[src/rtl/rv_csr_file.sv]
// CSR file for the execute stage: decodes CSR ops, owns counters and scratch registers, forwards trap-CSR writes.
// Latency: one cycle from accept to x_valid_o / x_rd_o; scratch writes commit on the accept edge.
// Backpressure: x_stall_i holds every registered output; x_kill_i suppresses the op entirely.
module rv_csr_file #(
  parameter int CNT_WIDTH = 40,
  parameter int N_SCRATCH = 4,
  parameter int TIME_DIV  = 1
) (
  input  logic        clk_i,
  input  logic        rst_n_i,
  input  logic        x_stall_i,
  input  logic        x_kill_i,
  input  logic        d_is_csr_i,
  input  logic [2:0]  d_fun_i,
  input  logic [4:0]  d_csr_imm_i,
  input  logic [11:0] d_csr_sel_i,
  input  logic [31:0] d_rs1_i,
  input  logic        w_retire_i,
  input  logic [31:0] csr_mstatus_i,
  input  logic [31:0] csr_mip_i,
  input  logic [31:0] csr_mie_i,
  input  logic [31:0] csr_mepc_i,
  input  logic [31:0] csr_mcause_i,
  output logic [31:0] x_rd_o,
  output logic        x_valid_o,
  output logic        x_illegal_o,
  output logic        x_csr_we_o,
  output logic [11:0] x_csr_sel_o,
  output logic [31:0] x_csr_write_value_o
);

  localparam logic [7:0]           PRESC_MAX = 8'(TIME_DIV - 1);
  localparam logic [CNT_WIDTH-1:0] CNT_ONE   = CNT_WIDTH'(1);

  logic [CNT_WIDTH-1:0] r_cycle;
  logic [CNT_WIDTH-1:0] r_time;
  logic [CNT_WIDTH-1:0] r_instret;
  logic [7:0]           r_presc;
  logic [31:0]          r_scratch [N_SCRATCH];

  logic [31:0] r_rd;
  logic        r_valid;
  logic        r_illegal;
  logic        r_we;
  logic [11:0] r_sel;
  logic [31:0] r_wval;

  logic        w_accept;
  logic [31:0] w_src;
  logic        w_wr_intent;
  logic [31:0] w_old;
  logic [31:0] w_new;
  logic        w_is_cnt;
  logic        w_is_ext;
  logic        w_is_scr;
  logic [2:0]  w_scr_idx;
  logic        w_illegal;
  logic        w_scr_wr;
  logic        w_ext_wr;
  logic [63:0] w_cycle64;
  logic [63:0] w_time64;
  logic [63:0] w_instret64;

  assign w_accept    = d_is_csr_i & ~x_stall_i & ~x_kill_i;
  // Immediate forms (funct3[2] set) use the zero-extended zimm field as operand.
  assign w_src       = d_fun_i[2] ? {27'b0, d_csr_imm_i} : d_rs1_i;
  // Zero-extend counters to 64 bits so the high halves are uniform for any width.
  assign w_cycle64   = 64'(r_cycle);
  assign w_time64    = 64'(r_time);
  assign w_instret64 = 64'(r_instret);

  // Address decode and old-value mux.
  always_comb begin
    w_old     = '0;
    w_is_cnt  = 1'b0;
    w_is_ext  = 1'b0;
    w_is_scr  = 1'b0;
    w_scr_idx = '0;
    case (d_csr_sel_i)
      12'hC00: begin w_is_cnt = 1'b1; w_old = w_cycle64[31:0];    end
      12'hC01: begin w_is_cnt = 1'b1; w_old = w_time64[31:0];     end
      12'hC02: begin w_is_cnt = 1'b1; w_old = w_instret64[31:0];  end
      12'hC80: begin w_is_cnt = 1'b1; w_old = w_cycle64[63:32];   end
      12'hC81: begin w_is_cnt = 1'b1; w_old = w_time64[63:32];    end
      12'hC82: begin w_is_cnt = 1'b1; w_old = w_instret64[63:32]; end
      12'h300: begin w_is_ext = 1'b1; w_old = csr_mstatus_i;      end
      12'h304: begin w_is_ext = 1'b1; w_old = csr_mie_i;          end
      12'h341: begin w_is_ext = 1'b1; w_old = csr_mepc_i;         end
      12'h342: begin w_is_ext = 1'b1; w_old = csr_mcause_i;       end
      12'h344: begin w_is_ext = 1'b1; w_old = csr_mip_i;          end
      12'h340: begin w_is_scr = 1'b1; w_scr_idx = 3'd0;           end
      default: begin
        // 7C1..7C7 map to scratch[1..7]; only indices below N_SCRATCH exist.
        if (d_csr_sel_i[11:3] == 9'h0F8 && d_csr_sel_i[2:0] != 3'd0 &&
            int'({29'b0, d_csr_sel_i[2:0]}) < N_SCRATCH) begin
          w_is_scr  = 1'b1;
          w_scr_idx = d_csr_sel_i[2:0];
        end
      end
    endcase
    if (w_is_scr) begin
      for (int k = 0; k < N_SCRATCH; k++) begin
        if (w_scr_idx == 3'(k)) w_old = r_scratch[k];
      end
    end
  end

  // Read-modify-write value and whether the op intends to write at all.
  always_comb begin
    w_wr_intent = 1'b0;
    w_new       = w_old;
    case (d_fun_i[1:0])
      2'b01: begin w_wr_intent = 1'b1;         w_new = w_src;          end
      2'b10: begin w_wr_intent = |d_csr_imm_i; w_new = w_old | w_src;  end
      2'b11: begin w_wr_intent = |d_csr_imm_i; w_new = w_old & ~w_src; end
      default: ;
    endcase
  end

  assign w_illegal = ~(w_is_cnt | w_is_ext | w_is_scr) | (w_is_cnt & w_wr_intent);
  assign w_scr_wr  = w_accept & w_is_scr & w_wr_intent;
  assign w_ext_wr  = w_accept & w_is_ext & w_wr_intent;

  // Free-running counters and time prescaler; never stalled.
  always_ff @(posedge clk_i or negedge rst_n_i) begin
    if (!rst_n_i) begin
      r_cycle   <= '0;
      r_time    <= '0;
      r_instret <= '0;
      r_presc   <= '0;
    end else begin
      r_cycle <= r_cycle + CNT_ONE;
      if (w_retire_i) r_instret <= r_instret + CNT_ONE;
      if (r_presc == PRESC_MAX) begin
        r_presc <= '0;
        r_time  <= r_time + CNT_ONE;
      end else begin
        r_presc <= r_presc + 8'd1;
      end
    end
  end

  // Scratch bank write port.
  always_ff @(posedge clk_i or negedge rst_n_i) begin
    if (!rst_n_i) begin
      for (int k = 0; k < N_SCRATCH; k++) r_scratch[k] <= '0;
    end else if (w_scr_wr) begin
      for (int k = 0; k < N_SCRATCH; k++) begin
        if (w_scr_idx == 3'(k)) r_scratch[k] <= w_new;
      end
    end
  end

  // Registered result and external write strobe; hold everything while stalled.
  always_ff @(posedge clk_i or negedge rst_n_i) begin
    if (!rst_n_i) begin
      r_rd      <= '0;
      r_valid   <= 1'b0;
      r_illegal <= 1'b0;
      r_we      <= 1'b0;
      r_sel     <= '0;
      r_wval    <= '0;
    end else if (w_accept) begin
      r_valid   <= 1'b1;
      r_illegal <= w_illegal;
      r_rd      <= w_illegal ? 32'd0 : w_old;
      r_we      <= w_ext_wr;
      if (w_ext_wr) begin
        r_sel  <= d_csr_sel_i;
        r_wval <= w_new;
      end
    end else if (!x_stall_i) begin
      r_valid <= 1'b0;
      r_we    <= 1'b0;
    end
  end

  assign x_rd_o              = r_rd;
  assign x_valid_o           = r_valid;
  assign x_illegal_o         = r_illegal;
  assign x_csr_we_o          = r_we;
  assign x_csr_sel_o         = r_sel;
  assign x_csr_write_value_o = r_wval;

endmodule

[config.mk]
export PLATFORM = asap7
export DESIGN_NAME = rv_csr_file
export DESIGN_NICKNAME = d
export VERILOG_FILES = /design/src/rtl/rv_csr_file.sv
export SDC_FILE = /design/constraint.sdc
export NUM_CORES = 1
export LEC_CHECK = 0
export ABC_AREA = 1
export BUFFER_PORTS_ARGS = -buffer_cell BUFx4_ASAP7_75t_R
export CORE_AREA = 1 1 25.1 25.3
export CORNER = TC
export CTS_CLUSTER_DIAMETER = 8
export DETAILED_ROUTE_END_ITERATION = 12
export DIE_AREA = 0 0 26.1 26.3
export PLACE_DENSITY = 0.81
export SLEW_MARGIN = 15
export SYNTH_ARGS = -nofsm -noshare
export SYNTH_HDL_FRONTEND = slang
export SYNTH_SLANG_ARGS = --single-unit
[constraint.sdc]
# times in ps, capacitances in fF
create_clock -name clk_i -period 630 [get_ports clk_i]
set_input_delay 31.5 -clock clk_i [delete_from_list [all_inputs] [get_ports clk_i]]
set_output_delay 31.5 -clock clk_i [all_outputs]
set_load 0.5 [all_outputs]
After elaboration in Yosys (flattened, before gate mapping)
Cells that the tools add are included.

operators by class
  muxes and demuxes = 20
  bitwise operators = 16
  equal/unequal tests = 20
  reductions and logical operators = 16
  magnitude comparators = 1
  add/subtract/negate cells = 4

operators by type and width
  operator                                                                 number
  32-bit case mux with 11 select lines                                     1
  32-bit two-way mux                                                       7
  40-bit by 1-bit adder with 40-bit output, second input constant          3
  32-bit case mux with 3 select lines                                      1
  12-bit by 10-bit equality test with 1-bit output, second input constant  6
  12-bit equality test, second input constant                              6
  32-bit AND                                                               1
  32-bit NOT                                                               1
  32-bit OR                                                                1
  12-bit OR reduction                                                      1
  11-bit OR reduction                                                      1
  2-bit AND reduction                                                      5
  5-bit OR reduction                                                       2
  9-bit by 8-bit equality test with 1-bit output, second input constant    1
  8-bit by 1-bit adder with 8-bit output, second input constant            1
  8-bit zero test                                                          1
  8-bit two-way mux                                                        1
  1-bit AND                                                                7
  3-bit by 2-bit equality test with 1-bit output, second input constant    2
  1-bit two-way mux                                                        6
  3-bit two-way mux                                                        2
  6-bit OR reduction                                                       1
  2-bit equality test, second input constant                               2
  1-bit case mux with 2 select lines                                       2
  10 further kinds                                                         15

word-level totals
  input port bits = 218
  logic and storage cells = 91
  register bits = 335
  output and inout bits = 79

Longest topological paths before layout
Gate-level depths: netlist of the first run.

  depth in word-level cells = 13
  depth in mapped cells = 14
  mapped depth without buffers = 12

Least setup slack after synthesis of the first run
OpenSTA, ideal clock, no wires.

  kind = reg2reg
  start point = reg r_cycle[0]
  end point = reg r_cycle[37]
  cell stages (with the launch flop) = 10
  clock period less this slack = 338.5 ps
  required time = 611.1 ps
  path buffers = 1
  setup time = 18.9 ps
  data arrival time = 319.6 ps
  setup slack = 291.5 ps
  path through = DFFASRHQNx1 > NOR2x1 > AND3x1 > AND2x2 > AND3x1 > BUFx2 > NAND3x1 > NOR2x1 > AND2x2 > XOR2x2

on the way
  word-level cells in the longest chain between the ends = 1

ends and longest elaborated chain
  item                                      line  RTL
  start, declared                           35    logic [CNT_WIDTH-1:0] r_cycle;
  start signal, assigned                    132   r_cycle <= r_cycle + CNT_ONE;
  40-bit by 1-bit adder with 40-bit output  132

No other way between the ends.
A chain may end at the register's enable or synchronous reset.

Worst setup path in the final report of the first run
  start point = in d_csr_sel_i[0]
  end point = reg r_wval[21] (netlist: x_csr_write_value_o[21])

on the way
  word-level cells in the longest chain between the ends = 13
  elaborated cells between the ends (all ways) = 40
  classes of those cells = order compare (1); eq/ne (15); mux (12); bitwise (4); reduce/logical (8)

ends and longest elaborated chain
  item                                                                         line  RTL
  start, declared                                                              16    input logic [11:0] d_csr_sel_i,
  parallel branches: the longest is 13 deep, another holds 32-bit two-way mux  --
  end signal, assigned                                                         170   r_wval <= w_new;
  end, declared                                                                46    logic [31:0] r_wval;

Several ways; the timed one is not identified.

==> results of run 1 <==
==> cells by family (layout without fill, tap and decap cells) <==
family	Yosys count	count (layout)	synth area share
other cells	1	335	0.000127
compound gates	465	465	0.157
xor+xnor	94	94	0.0438
buf+inv	540	859	0.0840
flops	335	335	0.369
simple gates	1150	1150	0.346
==> sequential cells by signal (all words and copies together) (netlist names) <==
name and cells:
r_scratch 128, x_valid_o 1, r_time 40, x_csr_write_value_o 32, x_csr_we_o 1, r_presc 8
r_instret 40, x_illegal_o 1, x_csr_sel_o 12, r_cycle 40, x_rd_o 32
==> routing by layer <==
metal	global-route usage	routed length, um	part of all wire
M2	0.351	2750	0.29
M3	0.351	4900	0.52
M4	0.0515	1420	0.15
M5	0.0422	408	0.043
M6	0	1	0.00011
M7	0	1	0.00011
==> cells in the final DEF (no fill, tap or decap), drive strengths merged, types with 5 or more instances in the layout <==
master     netlist  final
OAI21           93     93
OR4             14     14
NOR2           402    402
TIEHI            1    335
AOI22           25     25
OR3             12     12
NAND3          187    187
NAND2          290    290
BUF            115    412
AND2            63     63
AO21            50     50
OA21            56     56
AOI211           5      5
AND5             7      7
INV            425    439
AND4            33     33
NOR3            28     28
AOI21          208    208
AND3           111    111
DFFASRHQN      335    335
CKINVDC          0      8
OAI22           19     19
XOR2            93     93
==> critical path: cells and delay by family <==
| family | cells | cell delay [ps] |
|---|---|---|
| AND/OR/NAND/NOR | 7 | 211 |
| buffers and inverters | 6 | 190 |
| AO/OA/AOI/OAI | 1 | 20 |
==> power groups by stage <==
stage / sequential (mW) / combinational [mW] / clock [mW]
6_report: 0.386 / 0.166 / 0.660
5_1_grt: 0.386 / 0.172 / 0.680
4_1_cts: 0.386 / 0.164 / 0.659
3_5_place_dp: 0.395 / 0.157 / 0
3_3_place_gp: 0.395 / 0.156 / 0
2_1_floorplan: 0.395 / 0.0865 / 0
==> timing repair <==
action                                 CTS  global route
hold buffers                            49             1
setup endpoints to repair                0             0
endpoints found under the hold margin  172             1
==> area by class of cell <==
class / count / area, um2 / area share
tie cells: 335 / 14.7 / 0.0361
inverters: 425 / 18.8 / 0.0463
repair buffers: 380 / 37.9 / 0.0934
flip-flops and latches: 335 / 127 / 0.313
well taps: 178 / 5.19 / 0.0128
clock buffers: 32 / 9.32 / 0.0230
clock inverters: 22 / 4.64 / 0.0114
multi-input cells: 1709 / 188 / 0.464
==> worst paths after layout <==
kind                                            to  cells past startpoint
max                        x_csr_write_value_o[21]                     14
min                                     x_rd_o[31]                      7
max reg2reg                          r_instret[32]                      8
min reg2reg                             r_time[11]                      1
max in group asynchronous              r_cycle[32]                      5
min in group asynchronous  x_csr_write_value_o[31]                      5
==> results.yml, run 1 <==
yosys:
  synth_cells: 2585
  yosys_warnings: 1
  yosysMostFrequentCell: "INVx1"
  synth_common_cells: "INVx1, NOR2x1, DFFASRHQNx1, NAND2x1, AOI21x1"
  synth_cell_types: 40
  netlist.area_leader.share: 0.369
  synth_seq_cells: 335
  syn_area_per_cell_um2: 0.133
  ys_seq_area_frac: 0.369
  synthArstFlopShare: 1.00
  synth_area_leaders: "DFFASRHQNx1, NOR2x1, NAND3x1, NAND2x1, AOI21x1"
  yosysTopAreaCell: "DFFASRHQNx1"
  synthFlopType: "DFFASRHQNx1"
  synthesis.area_um2: 344
clock_tree:
  cts_tree: "done"
  root_buffer: "BUFx8"
  cts.reportedPaths.clkPinSlew_ps: 16
  cts_setup_buffers: 0
  cts.sinks: 335
  clockBufferDepth: 3
  cts_buffers: 29
  clock_latency_ps: 105
  h-tree-depth: 1
final_layout:
  nFillCells: 2857
  design_area_um2: 405
  antenna_cells: 0
  layout-drive-gt1-share: 0.213
  instances_no_fill: 3416
  area_growth_pct: 17.9
  nNetsFinal: 3433
  fin_util: 0.702
outcome:
  status: "completed"
critical_path:
  critPathArrivalTime_ps: 554
  worstPathRequired_ps: 700
  critPathKind: "in2reg"
  crit_path_end_kind: "register"
  critPathLaunchType: "primary input"
  path_cells: "BUFx2 > BUFx2 > BUFx4 > INVx1 > NOR2x2 > NAND2x2 > INVx1 > NAND2x1 > AND3x4 > NAND2x2 > AND2x2 > BUFx6f > NOR2x1 > AOI21x1"
  critical_path.max_stage_delay_ps: 65
  crit_fanout: 55
  cp-startpoint: "d_csr_sel_i[0]"
  r2r-start: "r_instret[16]"
  r2r_setup_slack_ps: 232
  crit_path_top_delay_cell: "INVx1"
place:
  place_area_um2: 388
  place_ws_ps: 128
  dp_cells: 3312
  port_buffers: 296
  dp.final_hpwl_um: 7380
  gp_congestion: 0.628
global_routing:
  grt_max_degree: 108
  grt_pass1_vias: 23400
  track_usage: 0.163
  grt_pass1_wl_um: 13800
  grt.overflow.total: 0
power_and_ir_drop:
  internal_power_mw: 0.790
  p_switching_mw: 0.421
  p_leak_nw: 327
  combPwrFrac: 0.137
  finalPower_mw: 1.21
  p_per_area_nw_per_um2: 2990
  p_clk_frac: 0.545
  vdd_drop_max_v: 0.00207
  p_sw_frac: 0.347
  p_seq_frac: 0.319
worst_hold_path:
  min-delay-start: "csr_mstatus_i[31]"
  hp-class: "in2reg"
die:
  core_um2: 577
  die-area_um2: 686
  initial_core_util: 0.596
  rows: 89
  die_h_um: 26.3
  die_w_um: 26.1
  io_pins: 297
timing:
  drv_slew: 0
  setup_viol: 0
  finClkSkew_ps: 12.7
  relSlewSlack: 0.153
  period_minus_slack_ps: 484
  fin_crit_sh: 0.768
  fmax_mhz: 2070
  rsz0062_at_grt: "no"
  final_hold_viol_count: 0
  finalSetupTns_ps: 0
  fin_hold_ws_ps: 3.02
  tightestPinTransition_ps: 271
  fin_ws_ps: 146
job:
  drv_cap: 0
route:
  vias_per_cell: 7.63
  vias: 26100
  drcViolationCount: 0
  avgRoutedWirePerCell_um: 2.78
  ant_nets: 0
  drt-pass1-iter-count: 6
  drtIter0Drc: 609
  drt_wl_total_um: 9500
Power figures use the tool's default switching activity.
==> run 2: changes to the inputs <==
Settings changed: ABC_AREA 1 to 0, CORE_AREA 1 1 25.1 25.3 to 1 1 23.5 23.7, DIE_AREA 0 0 26.1 26.3 to 0 0 24.5 24.7.
Clock period 630 ps to 486 ps, I/O delays scaled along.
==> run 2 against run 1 <==
Setup slack got worse by 120 ps. First-iteration DRC count increased by 55%. Total power increased by 30%. Combinational power increased by 39%. Non-clock buffer count increased by 23. Register-to-register slack got worse by 200 ps. Area after synthesis decreased by 14%. Critical path type is now reg2reg. Largest cell class unchanged.
==> results.yml, run 2 <==
timing:
  tightestPinTransition_ps: 241
  fin_ws_ps: 27.5
  relSlewSlack: 0.245
  fin_crit_sh: 0.944
  finClkSkew_ps: 10.8
  finalSetupTns_ps: 0
  drv_slew: 0
  period_minus_slack_ps: 459
  rsz0062_at_grt: "no"
  setup_viol: 0
  fmax_mhz: 2180
  fin_hold_ws_ps: 2.41
  final_hold_viol_count: 0
route:
  vias: 25400
  vias_per_cell: 8.90
  avgRoutedWirePerCell_um: 3.36
  drcViolationCount: 0
  drtIter0Drc: 942
  drt-pass1-iter-count: 4
  drt_wl_total_um: 9580
  ant_nets: 0
yosys:
  synthArstFlopShare: 1.00
  syn_area_per_cell_um2: 0.145
  yosysTopAreaCell: "DFFASRHQNx1"
  netlist.area_leader.share: 0.431
  synthFlopType: "DFFASRHQNx1"
  synthesis.area_um2: 294
  yosys_warnings: 1
  yosysMostFrequentCell: "DFFASRHQNx1"
  synth_cells: 2035
  synth_common_cells: "DFFASRHQNx1, INVx1, NOR2x1, AO21x1, BUFx2"
  synth_area_leaders: "DFFASRHQNx1, NOR2x1, AO21x1, XOR2x2, OR3x1"
  synth_seq_cells: 335
  synth_cell_types: 41
  ys_seq_area_frac: 0.431
critical_path:
  critPathKind: "reg2reg"
  critPathArrivalTime_ps: 536
  crit_fanout: 6
  worstPathRequired_ps: 564
  crit_path_end_kind: "register"
  critPathLaunchType: "register"
global_routing:
  grt_pass1_wl_um: 13700
  grt_pass1_vias: 22300
  grt.overflow.total: 0
  grt_max_degree: 123
  track_usage: 0.186
power_and_ir_drop:
  p_switching_mw: 0.516
  p_per_area_nw_per_um2: 4430
  p_clk_frac: 0.468
  finalPower_mw: 1.57
  combPwrFrac: 0.147
  p_leak_nw: 296
  vdd_drop_max_v: 0.00312
  p_seq_frac: 0.385
  internal_power_mw: 1.06
  p_sw_frac: 0.328
clock_tree:
  cts.reportedPaths.clkPinSlew_ps: 17
  root_buffer: "BUFx8"
  clock_latency_ps: 99
  cts_setup_buffers: 0
  cts_buffers: 25
  cts_tree: "done"
  cts.sinks: 335
  clockBufferDepth: 3
  h-tree-depth: 1
final_layout:
  regMostFlops: "r_scratch"
  layout-drive-gt1-share: 0.313
  largest_reg_flops: 128
  final_cell_mix: "DFFASRHQNx1, TIEHIx1, BUFx4"
  nNetsFinal: 2891
  area_growth_pct: 20.7
  antenna_cells: 0
die:
  initial_core_util: 0.585
  rows: 83
  die_h_um: 24.7
  core_um2: 503
  io_pins: 297
  die-area_um2: 605
  die_w_um: 24.5
place:
  place_ws_ps: 47.9
  gp_congestion: 0.688
  dp.final_hpwl_um: 7200
  port_buffers: 296
job:
  drv_cap: 0
outcome:
  status: "completed"
worst_hold_path:
  hp-class: "in2reg"
==> run 2: cell count changes after synthesis, sizes merged, moves of 60 or more <==
cell   delta
NAND3   -186
OR2      +60
NAND2   -236
OR3     +103
AO32     +67
AO21     +84
INV     -229
NOR2    -237
OR4      +69
AOI21   -173
==> run 2: layer usage <==
layer	vias to the layer above	share of wire	track usage	routed length, um
M4	589	0.20	0.0810	1920
M2	13300	0.25	0.394	2410
M1	8284	-	-	-
M5	42	0.070	0.0743	672
M3	3203	0.47	0.366	4510
M6	2	0.0059	0.00540	57
M7	-	0.00052	0.000919	5
==> run 2: stage by stage <==
step                      instance area, um2  cells  utilization
after floorplan                          309   2369            -
after global placement                   341   2769        0.677
after detailed placement                 341   2769        0.677
after CTS                                355   2853        0.706
after global routing                     355   2854        0.706
final                                    355   2854        0.706
==> run 2: power by group through the flow <==
stage          Sequential [mW]  Combinational (mW)  Clock (mW)
5_1_grt                  0.606               0.238       0.757
6_report                 0.606               0.231       0.736
3_5_place_dp             0.619               0.217           0
3_3_place_gp             0.618               0.215           0
4_1_cts                  0.606               0.225       0.733
2_1_floorplan            0.612               0.129           0
==> run 2: final timing paths <==
kind	from	to	slack, ps	depth (start not counted)
worst max-delay path	r_time[8]	r_time[27]	27	8
worst min-delay path	csr_mstatus_i[19]	x_rd_o[19]	2	4
worst max register to register	r_time[8]	r_time[27]	27	8
worst min register to register	x_csr_write_value_o[31]	x_csr_write_value_o[31]	58	1
max in group asynchronous	rst_n_i	x_rd_o[15]	381	6
min in group asynchronous	rst_n_i	x_rd_o[25]	11	6
==> run 2: critical path, stage by stage (launching register included) <==
cell	delay (ps)
DFFASRHQNx1	80
OR4x1	51
OR5x1	54
OR4x1	53
OR5x1	59
BUFx3	31
OR4x1	46
OR2x2	28
XOR2x2	33
==> run 2: repair_timing <==
item | CTS | global route
endpoints found under the hold margin | 188 | 2
hold buffers | 42 | 1
endpoints found under the setup margin | 0 | 0
==> run 2: logic make-up after synthesis <==
family / after synthesis / share of synthesized area
simple gates: 748 / 0.235
compound gates: 526 / 0.216
flops: 335 / 0.431
buf+inv: 322 / 0.0611
xor+xnor: 103 / 0.0561
other cells: 1 / 0.000149
==> run 2: area by class of cell <==
type / count / area, um2
Clock buffer: 27 / 7.99
Timing Repair Buffer: 403 / 39.8
Clock inverter: 15 / 3.00
Tie cell: 335 / 14.7
Tap cell: 166 / 4.84
Fill cell: 2546 / 148
Sequential cell: 335 / 127
Inverter: 196 / 8.59
Multi-Input combinational cell: 1377 / 149
==> run 3: changes to the inputs <==
Settings changed: CORE_AREA 1 1 23.5 23.7 to 1 1 28.3 28.5, DIE_AREA 0 0 24.5 24.7 to 0 0 29.3 29.5, PLACE_DENSITY 0.81 to 0.59.
==> run 3 against run 2 <==
Total power grew 6.8%. First-iteration DRC count shrank 17%. Die area grew 43%. Via count is essentially flat. Critical path type unchanged. Clock power grew 13%. Flip-flop and latch count is the same. Setup slack gained 15 ps.
==> results.yml, run 3 (synthesis results as in run 2) <==
critical_path:
  crit_path_end_kind: "register"
  critPathArrivalTime_ps: 523
  r2r-start: "r_instret[6]"
  critPathKind: "reg2reg"
  reg2reg_depth: 7
  worstPathRequired_ps: 565
  r2r-end: "r_instret[36]"
  crit_fanout: 6
  r2r_setup_slack_ps: 42
  critPathLaunchType: "register"
clock_tree:
  root_buffer: "BUFx8"
  h-tree-depth: 1
  hold_buffers: 58
  cts.sinks: 335
  cts.reportedPaths.clkPinSlew_ps: 16
  cts_tree: "done"
  cts_buffers: 29
  clockBufferDepth: 3
  clock_latency_ps: 103
  cts_setup_buffers: 0
route:
  drcViolationCount: 0
  drt_wl_total_um: 10600
  ant_nets: 0
  vias_per_cell: 8.54
  vias: 25400
  drtIter0Drc: 779
  drt-pass1-iter-count: 4
  avgRoutedWirePerCell_um: 3.57
final_layout:
  largest_reg_flops: 128
  nFillCells: 3881
  area_growth_pct: 23.2
  fin_util: 0.488
  antenna_cells: 0
  nNetsFinal: 2919
  regMostFlops: "r_scratch"
  layout-drive-gt1-share: 0.322
  final_cell_mix: "DFFASRHQNx1, TIEHIx1, BUFx4"
timing:
  fmax_mhz: 2250
  relSlewSlack: 0.293
  fin_ws_ps: 42.3
  fin_hold_ws_ps: 3.55
  tightestPinTransition_ps: 226
  final_hold_viol_count: 0
  drv_slew: 0
  period_minus_slack_ps: 444
  finalSetupTns_ps: 0
  rsz0062_at_grt: "no"
  finClkSkew_ps: 11.5
  setup_viol: 0
  fin_crit_sh: 0.913
outcome:
  status: "completed"
global_routing:
  grt_pass1_vias: 21800
  grt_max_degree: 97
  grt.overflow.total: 0
  grt_pass1_wl_um: 14700
  track_usage: 0.142
die:
  initial_core_util: 0.396
  die-area_um2: 864
  rows: 101
  die_w_um: 29.3
  io_pins: 297
  die_h_um: 29.5
  core_um2: 744
place:
  gp_congestion: 0.664
  dp.final_hpwl_um: 8100
  place_ws_ps: 57.8
  port_buffers: 296
worst_hold_path:
  holdPathEnd: "x_rd_o[25]"
  hp-class: "in2reg"
  min-delay-start: "csr_mip_i[25]"
  hold_depth: 4
power_and_ir_drop:
  p_per_area_nw_per_um2: 4630
  vdd_drop_max_v: 0.00504
  p_leak_nw: 302
job:
  drv_cap: 0
## run 3: cell count changes in the layout (fill, tap and decap cells not counted), moves of 2 or more
| cell | previous run | this run |
|---|---|---|
| INVx6 | 2 | 5 |
| BUFx3 | 55 | 61 |
| CKINVDCx8 | 0 | 4 |
| CKINVDCx10 | 5 | 1 |
| BUFx10 | 5 | 3 |
| CKINVDCx5p33 | 0 | 2 |
| BUFx16f | 22 | 26 |
| BUFx2 | 42 | 59 |
| INVx4 | 3 | 1 |
| INVx3 | 0 | 2 |
## run 3: power breakdown
group	switching [mW]	internal (mW)	leakage, nW
combinational	0.133	0.108	228
clock	0.402	0.431	18.3
sequential	0.0289	0.577	55.6
total	0.564	1.12	302
## run 3: area by class of cell
type / instances / area [um2] / share of cell area
Clock inverter: 23 / 4.75 / 0.0131
Timing Repair Buffer: 427 / 42.1 / 0.116
Sequential cell: 335 / 127 / 0.350
Tie cell: 335 / 14.7 / 0.0404
Multi-Input combinational cell: 1377 / 149 / 0.412
Tap cell: 253 / 7.38 / 0.0203
Clock buffer: 30 / 8.94 / 0.0246
Inverter: 196 / 8.59 / 0.0237
## run 3: worst max-delay path by stage
stage | to | startpoint | depth (start not counted)
6_report | r_instret[36] | r_instret[6] | 7
3_5_place_dp | r_cycle[39] | r_cycle[0] | 7
4_1_cts | r_instret[36] | r_instret[6] | 7
3_3_place_gp | x_csr_write_value_o[15] | d_csr_sel_i[2] | 10
2_1_floorplan | r_cycle[39] | r_cycle[0] | 8
5_1_grt | r_instret[36] | r_instret[6] | 7
## run 3: per-layer routing
metal,part of all wire,vias up,routed length (um),GRT usage
M1,-,8347,-,-
M2,0.33,14400,3520,0.313
M3,0.47,2358,5020,0.283
M4,0.14,352,1520,0.0574
M5,0.052,8,551,0.0443
M6,0.00066,0,7,0.0000709
M7,0,-,0,0
## run 3: stage by stage
step / total power, mW / cells / area [um2]
global placement: 0.843 / 2863 / 344
finish: 1.68 / 2976 / 363
floorplan: 0.741 / 2369 / 309
CTS: 1.68 / 2974 / 362
detailed placement: 0.845 / 2863 / 344
global route: 1.72 / 2976 / 363
## run 3: critical path, stage by stage, from the launching register on
cell and delay [ps]:
DFFASRHQNx1 85, OR5x1 54, OR4x1 41, OR5x1 67, OR4x1 48, OR2x2 34, OR5x1 52, XOR2x2 36
